<file path="src/rtl/alu_sequencer.sv">
// Instruction sequencer for a multi-cycle RV32IM core: fetches, decodes to ALU op codes,
// waits on the registered ALU or the memory handshake, then writes back and advances the PC.
module alu_sequencer #(
    parameter logic [31:0] RESET_PC = 32'h0000_0000,
    parameter logic [31:0] NOP_CODE = 32'd63,
    parameter int unsigned TIMEOUT  = 40
) (
    input  logic        i_clk,
    input  logic        i_rst,
    input  logic        i_IR_valid,
    input  logic [31:0] i_IR,
    output logic        o_fetch_req,
    output logic [31:0] o_PC,
    output logic [31:0] o_instruction,
    output logic [31:0] o_IR,
    output logic        o_state,
    input  logic        i_alu_load_regfile,
    input  logic [31:0] i_alu_result,
    input  logic        i_alu_jump_DV,
    input  logic [31:0] i_alu_jump_address,
    output logic [4:0]  o_rs1,
    output logic [4:0]  o_rs2,
    output logic        o_rd_we,
    output logic [4:0]  o_rd_addr,
    output logic [31:0] o_rd_data,
    output logic        o_mem_req,
    input  logic        i_mem_done,
    output logic        o_illegal
);

    localparam int unsigned CntW = $clog2(TIMEOUT + 1);

    typedef enum logic [2:0] {StIdle, StDecode, StExec, StMem, StWb} state_e;

    state_e          state_q, state_d;
    logic [31:0]     pc_q, pc_d;
    logic [31:0]     next_pc_q, next_pc_d;
    logic [31:0]     ir_q, ir_d;
    logic [31:0]     rd_data_q, rd_data_d;
    logic [5:0]      code_q, code_d;
    logic [CntW-1:0] cnt_q, cnt_d;
    logic            we_q, we_d;
    logic            illegal_q, illegal_d;

    logic [6:0]  opcode;
    logic [2:0]  funct3;
    logic [6:0]  funct7;
    logic [5:0]  dec_code;
    logic        dec_ok;
    logic        dec_mem;
    logic        exec_branch;
    logic        exec_jump;
    logic        exec_done;
    logic [31:0] pc_plus4;

    assign opcode   = ir_q[6:0];
    assign funct3   = ir_q[14:12];
    assign funct7   = ir_q[31:25];
    assign pc_plus4 = pc_q + 32'd4;

    always_comb begin
        dec_code = 6'd0;
        dec_ok   = 1'b0;
        case (opcode)
            7'h33: begin
                if (funct7 == 7'h00) begin
                    dec_ok = 1'b1;
                    case (funct3)
                        3'd0:    dec_code = 6'd0;
                        3'd1:    dec_code = 6'd2;
                        3'd2:    dec_code = 6'd3;
                        3'd3:    dec_code = 6'd4;
                        3'd4:    dec_code = 6'd5;
                        3'd5:    dec_code = 6'd6;
                        3'd6:    dec_code = 6'd8;
                        default: dec_code = 6'd9;
                    endcase
                end else if (funct7 == 7'h20 && funct3 == 3'd0) begin
                    dec_ok   = 1'b1;
                    dec_code = 6'd1;
                end else if (funct7 == 7'h20 && funct3 == 3'd5) begin
                    dec_ok   = 1'b1;
                    dec_code = 6'd7;
                end else if (funct7 == 7'h01) begin
                    dec_ok   = 1'b1;
                    dec_code = 6'd10 + {3'd0, funct3};
                end
            end
            7'h13: begin
                case (funct3)
                    3'd0: begin dec_ok = 1'b1; dec_code = 6'd18; end
                    3'd2: begin dec_ok = 1'b1; dec_code = 6'd19; end
                    3'd3: begin dec_ok = 1'b1; dec_code = 6'd20; end
                    3'd4: begin dec_ok = 1'b1; dec_code = 6'd21; end
                    3'd6: begin dec_ok = 1'b1; dec_code = 6'd22; end
                    3'd7: begin dec_ok = 1'b1; dec_code = 6'd23; end
                    3'd1: begin
                        dec_ok   = (funct7 == 7'h00);
                        dec_code = 6'd24;
                    end
                    default: begin
                        dec_ok   = (funct7 == 7'h00) || (funct7 == 7'h20);
                        dec_code = (funct7 == 7'h20) ? 6'd26 : 6'd25;
                    end
                endcase
            end
            7'h03: begin
                case (funct3)
                    3'd0:    begin dec_ok = 1'b1; dec_code = 6'd27; end
                    3'd1:    begin dec_ok = 1'b1; dec_code = 6'd28; end
                    3'd2:    begin dec_ok = 1'b1; dec_code = 6'd29; end
                    3'd4:    begin dec_ok = 1'b1; dec_code = 6'd30; end
                    3'd5:    begin dec_ok = 1'b1; dec_code = 6'd31; end
                    default: ;
                endcase
            end
            7'h23: begin
                dec_ok   = (funct3 < 3'd3);
                dec_code = 6'd32 + {3'd0, funct3};
            end
            7'h63: begin
                case (funct3)
                    3'd0:    begin dec_ok = 1'b1; dec_code = 6'd35; end
                    3'd1:    begin dec_ok = 1'b1; dec_code = 6'd36; end
                    3'd4:    begin dec_ok = 1'b1; dec_code = 6'd37; end
                    3'd5:    begin dec_ok = 1'b1; dec_code = 6'd38; end
                    3'd6:    begin dec_ok = 1'b1; dec_code = 6'd39; end
                    3'd7:    begin dec_ok = 1'b1; dec_code = 6'd40; end
                    default: ;
                endcase
            end
            7'h6f: begin dec_ok = 1'b1; dec_code = 6'd41; end
            7'h67: begin dec_ok = (funct3 == 3'd0); dec_code = 6'd42; end
            7'h37: begin dec_ok = 1'b1; dec_code = 6'd43; end
            7'h17: begin dec_ok = 1'b1; dec_code = 6'd44; end
            default: ;
        endcase
    end

    assign dec_mem     = (dec_code >= 6'd27) && (dec_code <= 6'd34);
    assign exec_branch = (code_q >= 6'd35) && (code_q <= 6'd40);
    assign exec_jump   = (code_q == 6'd41) || (code_q == 6'd42);

    always_comb begin
        state_d   = state_q;
        pc_d      = pc_q;
        next_pc_d = next_pc_q;
        ir_d      = ir_q;
        rd_data_d = rd_data_q;
        code_d    = code_q;
        cnt_d     = cnt_q;
        we_d      = we_q;
        illegal_d = illegal_q;
        exec_done = 1'b0;

        unique case (state_q)
            StIdle: begin
                if (i_IR_valid) begin
                    ir_d    = i_IR;
                    state_d = StDecode;
                end
            end
            StDecode: begin
                code_d    = dec_code;
                cnt_d     = '0;
                we_d      = 1'b0;
                next_pc_d = pc_plus4;
                if (!dec_ok) begin
                    illegal_d = 1'b1;
                    state_d   = StWb;
                end else if (dec_mem) begin
                    state_d = StMem;
                end else begin
                    state_d = StExec;
                end
            end
            // Load data returns through the memory path, so MEM never writes rd here.
            StMem: begin
                if (i_mem_done) begin
                    state_d = StWb;
                end
            end
            StExec: begin
                cnt_d = cnt_q + CntW'(1);
                if (exec_branch) begin
                    if (cnt_q == CntW'(1)) begin
                        exec_done = 1'b1;
                        next_pc_d = i_alu_jump_DV ? i_alu_jump_address : pc_plus4;
                    end
                end else if (exec_jump) begin
                    if (i_alu_jump_DV && i_alu_load_regfile) begin
                        exec_done = 1'b1;
                        we_d      = 1'b1;
                        rd_data_d = i_alu_result;
                        next_pc_d = i_alu_jump_address;
                    end
                end else if (i_alu_load_regfile) begin
                    exec_done = 1'b1;
                    we_d      = 1'b1;
                    rd_data_d = i_alu_result;
                    next_pc_d = pc_plus4;
                end

                if (exec_done) begin
                    state_d = StWb;
                end else if (cnt_q == CntW'(TIMEOUT - 1)) begin
                    illegal_d = 1'b1;
                    next_pc_d = pc_plus4;
                    state_d   = StWb;
                end
            end
            StWb: begin
                pc_d    = next_pc_q;
                state_d = StIdle;
            end
            default: state_d = StIdle;
        endcase
    end

    always_ff @(posedge i_clk) begin
        if (i_rst) begin
            state_q   <= StIdle;
            pc_q      <= RESET_PC;
            next_pc_q <= RESET_PC;
            ir_q      <= '0;
            rd_data_q <= '0;
            code_q    <= '0;
            cnt_q     <= '0;
            we_q      <= 1'b0;
            illegal_q <= 1'b0;
        end else begin
            state_q   <= state_d;
            pc_q      <= pc_d;
            next_pc_q <= next_pc_d;
            ir_q      <= ir_d;
            rd_data_q <= rd_data_d;
            code_q    <= code_d;
            cnt_q     <= cnt_d;
            we_q      <= we_d;
            illegal_q <= illegal_d;
        end
    end

    assign o_fetch_req   = (state_q == StIdle);
    assign o_PC          = pc_q;
    assign o_instruction = (state_q == StExec) ? {26'd0, code_q} : NOP_CODE;
    assign o_IR          = ir_q;
    assign o_state       = (state_q == StExec);
    assign o_rs1         = ir_q[19:15];
    assign o_rs2         = ir_q[24:20];
    assign o_rd_we       = (state_q == StWb) && we_q && (ir_q[11:7] != 5'd0);
    assign o_rd_addr     = ir_q[11:7];
    assign o_rd_data     = rd_data_q;
    assign o_mem_req     = (state_q == StMem);
    assign o_illegal     = illegal_q;

endmodule

</file>
<file path="config.mk">
export PLATFORM = ihp-sg13g2
export DESIGN_NAME = alu_sequencer
export DESIGN_NICKNAME = d
export VERILOG_FILES = /design/src/rtl/alu_sequencer.sv
export SDC_FILE = /design/constraint.sdc
export NUM_CORES = 1
export LEC_CHECK = 0
export BUFFER_PORTS_ARGS = -buffer_cell sg13g2_buf_4
export CORE_MARGIN = 20
export CORE_UTILIZATION = 60
export DETAILED_ROUTE_END_ITERATION = 10
export HOLD_SLACK_MARGIN = 0.03
export PLACE_DENSITY = 0.89
export SLEW_MARGIN = 20
export SYNTH_ARGS = -nofsm -noshare
export SYNTH_HDL_FRONTEND = slang
export SYNTH_SLANG_ARGS = --single-unit
</file>
<file path="constraint.sdc">
create_clock -name i_clk -period 2.6 [get_ports i_clk]
set_input_delay 0.39 -clock i_clk [delete_from_list [all_inputs] [get_ports i_clk]]
set_output_delay 0.39 -clock i_clk [all_outputs]
set_load 0.02 [all_outputs]
</file>
==> impl_results.html, run 1 <==
<table>
<tr><th>Metric</th><th>Value</th></tr>
<tr><th colspan="2">Place</th></tr>
<tr><td>Number of buffer cells added on primary ports</td><td>223</td></tr>
<tr><td>Routability cong.</td><td>0.662</td></tr>
<tr><td>Placed instance count</td><td>1,580</td></tr>
<tr><td>HPWL reported at the end of detailed placement</td><td>36,200 um</td></tr>
<tr><th colspan="2">Timing</th></tr>
<tr><td>Final clock skew</td><td>0.00815 ns</td></tr>
<tr><td>Max Clock Freq</td><td>468 MHz</td></tr>
<tr><td>Unrepaired setup endpoints after global routing</td><td>false</td></tr>
<tr><td>Max-fanout violation count</td><td>1</td></tr>
<tr><td>Final number of hold-violating endpoints</td><td>0</td></tr>
<tr><td>Fin crit period</td><td>2.14 ns</td></tr>
<tr><td>Final Max Tran Viols</td><td>0</td></tr>
<tr><td>Setup Viol. Count Final</td><td>0</td></tr>
<tr><td>Slew at the pin closest to its max-slew limit</td><td>0.525 ns</td></tr>
<tr><td>Worst rel slew slack</td><td>79.0%</td></tr>
<tr><td>Setup TNS</td><td>0 ns</td></tr>
<tr><td>Period Utilization, post-route</td><td>82.2%</td></tr>
<tr><th colspan="2">Status</th></tr>
<tr><td>Run status</td><td>finished, violations left</td></tr>
<tr><td>Violated checks</td><td>max-fanout violations</td></tr>
<tr><th colspan="2">Setup path</th></tr>
<tr><td>Crit Path Max Fanout</td><td>8</td></tr>
<tr><td>Worst path arrival time</td><td>2.37 ns</td></tr>
<tr><td>Worst Setup Path Type</td><td>flop to flop</td></tr>
<tr><td>Worst EP required</td><td>2.83 ns</td></tr>
<tr><td>Kind of capture point of the worst setup path</td><td>flop</td></tr>
<tr><td>Launching element type of the critical path</td><td>flop</td></tr>
<tr><th colspan="2">Global routing</th></tr>
<tr><td>Largest net degree at the start of global routing</td><td>17</td></tr>
<tr><td>First-pass GRT wire length</td><td>69,000 um</td></tr>
<tr><td>Global router's overall resource usage</td><td>14.0%</td></tr>
<tr><td>Total gr overflow</td><td>0</td></tr>
<tr><td>Vias in the first global route</td><td>9,864</td></tr>
<tr><td>Initial antenna violation count</td><td>0</td></tr>
<tr><th colspan="2">Clocking</th></tr>
<tr><td>Clock sink count</td><td>145</td></tr>
<tr><td>Depth of the CTS H-tree</td><td>5</td></tr>
<tr><td>Maximum clock path buffer count</td><td>3</td></tr>
<tr><td>Cts hold-fix bufs</td><td>0</td></tr>
<tr><td>Post-CTS resize count</td><td>0</td></tr>
<tr><td>Count of buffers added by post-CTS timing repair for setup</td><td>0</td></tr>
<tr><td>Clock Root Buffer</td><td>buf_8</td></tr>
<tr><td>TritonCTS clock tree</td><td>built</td></tr>
<tr><td>Clock buffers created by TritonCTS</td><td>49</td></tr>
<tr><td>Clock latency of the later-clocked register in the worst-skew pair</td><td>0.37 ns</td></tr>
<tr><td>Register clock-pin slew on the reported worst setup and hold paths</td><td>0.03 ns</td></tr>
<tr><th colspan="2">Power and ir drop</th></tr>
<tr><td>Power density normalized to cell area</td><td>347 nW/um2</td></tr>
<tr><td>Combinational share of power</td><td>19.7%</td></tr>
<tr><td>Maximum vdd ir drop</td><td>9.03 mV</td></tr>
<tr><td>Internal power</td><td>5.87 mW</td></tr>
<tr><td>Leakage component of the power</td><td>455 nW</td></tr>
<tr><td>Sequential cell fraction of total power</td><td>46.2%</td></tr>
<tr><td>Net switching power figure</td><td>1.96 mW</td></tr>
<tr><td>Overall power of the completed layout</td><td>7.83 mW</td></tr>
<tr><td>Power share of the clock group</td><td>34.1%</td></tr>
<tr><td>Net Sw Frac</td><td>25.0%</td></tr>
<tr><th colspan="2">Yosys</th></tr>
<tr><td>Average size of a mapped cell</td><td>13.8 um2</td></tr>
<tr><td>Post-synth cell types</td><td>36</td></tr>
<tr><td>Proportion of synthesized chip area in sequential cells</td><td>42.2%</td></tr>
<tr><td>Area share of the largest cell type after synthesis</td><td>42.2%</td></tr>
<tr><td>Synthesized instance count</td><td>1,221</td></tr>
<tr><td>Count of synthesis-stage warnings from yosys</td><td>1</td></tr>
<tr><td>Cells taking the most area after synthesis</td><td>dfrbpq_1 (42%), nand2_1 (11%), a21oi_1 (8.8%), buf_1 (5.2%), o21ai_1 (4.1%)</td></tr>
<tr><td>Post-Synthesis Cell Area</td><td>16,800 um2</td></tr>
<tr><td>Synthesized flop and latch total</td><td>145</td></tr>
<tr><td>Cell taking the most area after synthesis</td><td>dfrbpq_1</td></tr>
<tr><th colspan="2">Die</th></tr>
<tr><td>Number of placement rows</td><td>43</td></tr>
<tr><td>IO Count</td><td>250</td></tr>
<tr><td>Tap cell count</td><td>0</td></tr>
<tr><td>Core Box Area</td><td>27,200 um2</td></tr>
<tr><td>Die width</td><td>208 um</td></tr>
<tr><td>Starting Density</td><td>62.1%</td></tr>
<tr><td>Overall die area</td><td>43,100 um2</td></tr>
<tr><td>Vertical die dimension</td><td>208 um</td></tr>
<tr><th colspan="2">Routing</th></tr>
<tr><td>Starting DRT DRC Count</td><td>1,095</td></tr>
<tr><td>Number of detailed-routing iterations run before antenna repair</td><td>5</td></tr>
<tr><td>Vias per cell</td><td>6.13</td></tr>
<tr><td>Final ANT Viol Nets</td><td>0</td></tr>
<tr><td>Total vias in the final route</td><td>10.1k</td></tr>
<tr><td>Wire length on Metal2</td><td>21,900 um</td></tr>
<tr><td>Post-detailed-routing wire length</td><td>45,700 um</td></tr>
<tr><td>Detailed-route DRC error count</td><td>0</td></tr>
<tr><td>Metal4 layer wire length in the routed design</td><td>3420 um</td></tr>
<tr><td>Mean routed wirelength per cell</td><td>27.8 um</td></tr>
<tr><td>Routed length on Metal3</td><td>20,200 um</td></tr>
<tr><th colspan="2">Finish</th></tr>
<tr><td>Area taken by flip-flops and latches</td><td>7100 um2</td></tr>
<tr><td>Total area of multi-input combinational cells</td><td>8340 um2</td></tr>
<tr><td>Final standard cell count with taps included and fillers excluded</td><td>1,644</td></tr>
<tr><td>Share of final-layout standard cells stronger than drive strength 1</td><td>17.5%</td></tr>
<tr><td>Number of diodes added for antenna fixing</td><td>0</td></tr>
<tr><td>Number of nets in the finished design</td><td>1,733</td></tr>
<tr><td>Area growth from synthesis to layout</td><td>33.8%</td></tr>
<tr><td>Fill cell count</td><td>1,088</td></tr>
<tr><th colspan="2">Min path</th></tr>
<tr><td>Class of the tightest hold or removal check</td><td>primary input to flop</td></tr>
<tr><th colspan="2">Run</th></tr>
<tr><td># Max-Cap Violations</td><td>0</td></tr>
</table>
-- routing by layer --
metal / part of all wire, % / GRT usage [%]
Metal5: 0.28 / 0
Metal4: 7.5 / 0.958
Metal3: 44 / 21.6
Metal2: 48 / 35.1
-- worst max-delay path, stage by stage (launching register included) --
cell and delay, ns:
dfrbpq_1 0.18, nand2b_1 0.10, buf_1 0.16, or3_1 0.23, o21ai_1 0.22, buf_1 0.24, buf_1 0.19, buf_1 0.18
a22oi_1 0.13, a22oi_1 0.15, a22oi_1 0.09, nor4_1 0.12
-- sequential cells by signal, summed over array words and instances (netlist names) --
register and cells:
cnt_q 6, o_illegal 1, state_q 3, we_q 1, code_q 6, o_IR 32, o_rd_data 32, o_PC 32
next_pc_q 32
-- power groups by stage --
stage / sequential, mW / combinational (mW) / clock (mW)
floorplan: 3.60 / 0.950 / 0
detailed placement: 3.64 / 1.49 / 0
finish: 3.62 / 1.54 / 2.67
global placement: 3.62 / 1.46 / 0
CTS: 3.61 / 1.51 / 2.67
global route: 3.65 / 1.68 / 2.78
-- worst paths after layout --
check	start	endpoint	slack, ns	cells past startpoint
max	code_q[4]$_SDFFE_PP0P_	next_pc_q[13]$_SDFFE_PP0P_	0.46	11
min	i_alu_result[15]	o_rd_data[15]$_SDFFE_PP0P_	0.19	3
max reg2reg	code_q[4]$_SDFFE_PP0P_	next_pc_q[13]$_SDFFE_PP0P_	0.46	11
min reg2reg	o_rd_data[17]$_SDFFE_PP0P_	o_rd_data[17]$_SDFFE_PP0P_	0.30	2
-- placed cells by master (no fill, tap or decap), types with 17 or more instances in the layout --
cell type	n
a21o_1	17
a21oi_1	164
a221oi_1	31
a22oi_1	37
and2_1	18
buf_1	112
buf_4	223
buf_8	33
dfrbpq_1	145
inv_1	47
nand2_1	259
nand2b_1	27
nand3_1	35
nor2_1	55
nor3_1	32
nor4_1	20
o21ai_1	76
tiehi	145
tielo	26
xnor2_1	19
-- stage by stage --
| stage | hold WS, ns | area, um2 | util [%] | worst slack, ns |
|---|---|---|---|---|
| 4_1_cts | 0.168 | 22500 | 83.0 | 0.554 |
| 2_1_floorplan | 0.277 | 18100 | - | 0.965 |
| 3_3_place_gp | 0.285 | 21000 | 77.2 | 0.691 |
| 6_report | 0.191 | 22500 | 83.0 | 0.462 |
| 3_5_place_dp | 0.295 | 21000 | 77.2 | 0.595 |
| 5_1_grt | 0.159 | 22500 | 83.0 | 0.364 |
-- cell families after synthesis --
group                     synth area share, %
muxes                                   0.431
buffers and inverters                    8.26
xor gates and xnor gates                 3.02
DFF                                      42.2
other                                  0.0862
and+or+nand+nor                          26.7
AOI/OAI and AO/OA                        19.3
-- Yosys cell counts --
cell type / instances
a22oi_1: 37
or2_1: 5
and3_1: 14
and4_1: 3
buf_1: 120
nor2_1: 55
dfrbpq_1: 145
or3_1: 6
nand3b_1: 9
buf_2: 20
nor3_2: 3
tiehi: 1
o21ai_1: 76
xnor2_1: 19
a221oi_1: 31
nand2b_1: 27
nor2_2: 2
a21oi_1: 164
nand3_1: 35
nor3_1: 32
nand2_1: 259
a21oi_2: 1
tielo: 1
or4_1: 5
buf_8: 3
nor2b_1: 16
mux2_1: 4
xor2_1: 16
inv_2: 1
a21o_1: 17
buf_4: 6
nor4_2: 4
inv_1: 32
nand4_1: 14
and2_1: 18
nor4_1: 20
-- cell type report --
class                           instances  area share [%]
Clock buffer                           49            6.67
Clock inverter                         15           0.362
Inverter                               33           0.805
Multi-Input combinational cell        892            37.0
Sequential cell                       145            31.5
Tie cell                              171            5.51
Timing Repair Buffer                  339            18.1
(Power assumes the default switching activity.)
==> run 2, diff against run 1 <==
- CORE_UTILIZATION: 60 -> 50
- PLACE_DENSITY: 0.89 -> 0.79
- clock period: 2.6 -> 1.93 ns (I/O delays scaled with it)
==> impl_results.html, run 2 (same netlist as run 1, synthesis figures left out) <==
<table>
<tr><th>Metric</th><th>Value</th></tr>
<tr><th colspan="2">Die</th></tr>
<tr><td>Number of placement rows</td><td>47</td></tr>
<tr><td>Starting Density</td><td>51.7%</td></tr>
<tr><td>Overall die area</td><td>50,000 um2</td></tr>
<tr><td>Vertical die dimension</td><td>224 um</td></tr>
<tr><td>Tap cell count</td><td>0</td></tr>
<tr><td>Core Box Area</td><td>32,600 um2</td></tr>
<tr><td>IO Count</td><td>250</td></tr>
<tr><td>Die width</td><td>224 um</td></tr>
<tr><th colspan="2">Timing</th></tr>
<tr><td>Setup Viol. Count Final</td><td>0</td></tr>
<tr><td>Max-fanout violation count</td><td>1</td></tr>
<tr><td>Period Utilization, post-route</td><td>92.4%</td></tr>
<tr><td>Final Max Tran Viols</td><td>0</td></tr>
<tr><td>Worst rel slew slack</td><td>83.3%</td></tr>
<tr><td>Fin crit period</td><td>1.78 ns</td></tr>
<tr><td>Unrepaired setup endpoints after global routing</td><td>true</td></tr>
<tr><td>Final clock skew</td><td>0.00531 ns</td></tr>
<tr><td>Max Clock Freq</td><td>561 MHz</td></tr>
<tr><td>Setup TNS</td><td>0 ns</td></tr>
<tr><td>Final worst-path setup slack</td><td>0.146 ns</td></tr>
<tr><td>Slew at the pin closest to its max-slew limit</td><td>0.419 ns</td></tr>
<tr><td>Final number of hold-violating endpoints</td><td>0</td></tr>
<tr><th colspan="2">Global routing</th></tr>
<tr><td>Global routing Metal4 resource utilization</td><td>0.244%</td></tr>
<tr><td>Global router's overall resource usage</td><td>11.9%</td></tr>
<tr><td>Metal2 usage in global routing</td><td>27.9%</td></tr>
<tr><td>First-pass GRT wire length</td><td>69,800 um</td></tr>
<tr><td>Initial antenna violation count</td><td>0</td></tr>
<tr><td>Top Usage Layer GRT</td><td>Metal2</td></tr>
<tr><td>Vias in the first global route</td><td>10.0k</td></tr>
<tr><td>Largest net degree at the start of global routing</td><td>17</td></tr>
<tr><td>Total gr overflow</td><td>0</td></tr>
<tr><td>Metal3 track demand over resource in global routing</td><td>20.1%</td></tr>
<tr><th colspan="2">Routing</th></tr>
<tr><td>Wire length on Metal2</td><td>21,400 um</td></tr>
<tr><td>Post-detailed-routing wire length</td><td>45,300 um</td></tr>
<tr><td>Final ANT Viol Nets</td><td>0</td></tr>
<tr><td>Mean routed wirelength per cell</td><td>27.2 um</td></tr>
<tr><td>Vias per cell</td><td>5.97</td></tr>
<tr><td>Starting DRT DRC Count</td><td>692</td></tr>
<tr><td>Routed length on Metal3</td><td>21,600 um</td></tr>
<tr><td>Detailed-route DRC error count</td><td>0</td></tr>
<tr><td>Metal4 layer wire length in the routed design</td><td>2220 um</td></tr>
<tr><td>Number of detailed-routing iterations run before antenna repair</td><td>4</td></tr>
<tr><td>Total vias in the final route</td><td>9,950</td></tr>
<tr><th colspan="2">Place</th></tr>
<tr><td>Minimum setup slack after placement</td><td>0.175 ns</td></tr>
<tr><td>Placed instance count</td><td>1,604</td></tr>
<tr><td>HPWL reported at the end of detailed placement</td><td>36,700 um</td></tr>
<tr><td>Instance area after placement</td><td>21,100 um2</td></tr>
<tr><td>Number of buffer cells added on primary ports</td><td>223</td></tr>
<tr><td>Routability cong.</td><td>0.618</td></tr>
<tr><th colspan="2">Status</th></tr>
<tr><td>Violated checks</td><td>max-fanout violations</td></tr>
<tr><td>Run status</td><td>finished, violations left</td></tr>
<tr><th colspan="2">Setup path</th></tr>
<tr><td>Maximum cell stage delay along the critical path</td><td>0.31 ns</td></tr>
<tr><td>Worst Setup Path Type</td><td>flop to flop</td></tr>
<tr><td>Worst path arrival time</td><td>2.01 ns</td></tr>
<tr><td>Kind of capture point of the worst setup path</td><td>flop</td></tr>
<tr><td>Launching element type of the critical path</td><td>flop</td></tr>
<tr><td>R2R cell count</td><td>8</td></tr>
<tr><td>Chain of cells forming the critical path</td><td>nor2b_1 -&gt; nand2b_1 -&gt; nor3_1 -&gt; a21oi_1 -&gt; buf_1 -&gt; o21ai_1 -&gt; nor2_1 -&gt; nor4_1</td></tr>
<tr><td>Slowest CP cell</td><td>nor3_1</td></tr>
<tr><td>Crit Path Max Fanout</td><td>8</td></tr>
<tr><td>Worst reg2reg endpoint</td><td>next_pc_q[26]$_SDFFE_PP0P_</td></tr>
<tr><td>Worst EP required</td><td>2.15 ns</td></tr>
<tr><td>RR Startpoint</td><td>state_q[1]$_SDFFE_PP0P_</td></tr>
<tr><td>FF-to-FF setup slack</td><td>0.15 ns</td></tr>
<tr><th colspan="2">Clocking</th></tr>
<tr><td>Maximum clock path buffer count</td><td>3</td></tr>
<tr><td>Depth of the CTS H-tree</td><td>5</td></tr>
<tr><td>Clock Root Buffer</td><td>buf_8</td></tr>
<tr><td>Cts hold-fix bufs</td><td>0</td></tr>
<tr><td>TritonCTS clock tree</td><td>built</td></tr>
<tr><td>Clock buffers created by TritonCTS</td><td>49</td></tr>
<tr><td>Count of buffers added by post-CTS timing repair for setup</td><td>0</td></tr>
<tr><td>Clock latency of the later-clocked register in the worst-skew pair</td><td>0.37 ns</td></tr>
<tr><td>Clock sink count</td><td>145</td></tr>
<tr><td>Register clock-pin slew on the reported worst setup and hold paths</td><td>0.03 ns</td></tr>
<tr><td>Post-CTS resize count</td><td>0</td></tr>
<tr><th colspan="2">Min path</th></tr>
<tr><td>Number of cells on the worst hold path</td><td>2</td></tr>
<tr><td>Launch instance of the worst min-delay path</td><td>i_rst</td></tr>
<tr><td>Worst-case hold path end point</td><td>next_pc_q[7]$_SDFFE_PP0P_</td></tr>
<tr><td>Class of the tightest hold or removal check</td><td>primary input to flop</td></tr>
<tr><th colspan="2">Finish</th></tr>
<tr><td>Area growth from synthesis to layout</td><td>34.8%</td></tr>
<tr><td>Number of nets in the finished design</td><td>1,757</td></tr>
<tr><td>Cell area after layout</td><td>22,700 um2</td></tr>
<tr><td>Final standard cell count with taps included and fillers excluded</td><td>1,668</td></tr>
<tr><td>Leading cell type in the layout, fill and taps excluded</td><td>nand2_1</td></tr>
<tr><td>Most used cells in the layout excluding fill and tap cells</td><td>nand2_1 (259), buf_4 (223), a21oi_1 (164)</td></tr>
<tr><td>Number of diodes added for antenna fixing</td><td>0</td></tr>
<tr><td>Share of final-layout standard cells stronger than drive strength 1</td><td>17.4%</td></tr>
<tr><th colspan="2">Power and ir drop</th></tr>
<tr><td>Leakage component of the power</td><td>768 nW</td></tr>
<tr><td>Power density normalized to cell area</td><td>465 nW/um2</td></tr>
<tr><td>Overall power of the completed layout</td><td>10.6 mW</td></tr>
<tr><td>Maximum vdd ir drop</td><td>13.8 mV</td></tr>
<tr><th colspan="2">Run</th></tr>
<tr><td># Max-Cap Violations</td><td>0</td></tr>
</table>
run 2: cell count changes in the layout (fill, tap and decap cells not counted), sizes merged:
cell,change
buf,+24
run 2: metal layers:
metal | up-vias | part of all wire, %
Metal3 | 417 | 48
Metal2 | 4529 | 47
Metal4 | 6 | 4.9
Metal1 | 4998 | -
Metal5 | - | 0.057
run 2: how the worst max path moves through the flow:
stage | startpoint | endpoint | slack, ns
2_1_floorplan | o_PC[3]$_SDFFE_PP0P_ | next_pc_q[21]$_SDFFE_PP0P_ | 0.30
3_3_place_gp | code_q[1]$_SDFFE_PP0P_ | next_pc_q[29]$_SDFFE_PP0P_ | 0.22
3_5_place_dp | state_q[1]$_SDFFE_PP0P_ | next_pc_q[20]$_SDFFE_PP0P_ | 0.18
4_1_cts | code_q[2]$_SDFFE_PP0P_ | next_pc_q[31]$_SDFFE_PP0P_ | 0.17
5_1_grt | state_q[1]$_SDFFE_PP0P_ | next_pc_q[24]$_SDFFE_PP0P_ | -0.004
6_report | state_q[1]$_SDFFE_PP0P_ | next_pc_q[26]$_SDFFE_PP0P_ | 0.15
run 2: layout make-up:
class | instances | area [um2]
Fill cell | 1593 | 9860
Multi-Input combinational cell | 892 | 8340
Sequential cell | 145 | 7100
Timing Repair Buffer | 363 | 4270
Clock buffer | 49 | 1500
Tie cell | 171 | 1240
Inverter | 33 | 181
Clock inverter | 15 | 81.6
run 2: critical path, delay by kind of cell, from the launching register on:
| family | cells | cell delay, ns |
|---|---|---|
| simple gates | 5 | 0.84 |
| buf+inv | 1 | 0.20 |
| flops | 1 | 0.23 |
| compound gates | 2 | 0.37 |
run 2: where the power goes:
| group | internal [mW] | switching, mW |
|---|---|---|
| Sequential | 4.60 | 0.270 |
| Combinational | 0.841 | 1.26 |
| Clock | 2.48 | 1.11 |
| Total | 7.92 | 2.64 |
run 2: per-stage QoR:
stage / utilization (%) / hold WS [ns]
after floorplan: - / 0.277
after global placement: 64.9 / 0.284
after detailed placement: 64.9 / 0.291
after CTS: 69.7 / 0.0571
after global routing: 69.7 / 0.0549
final: 69.7 / 0.0778
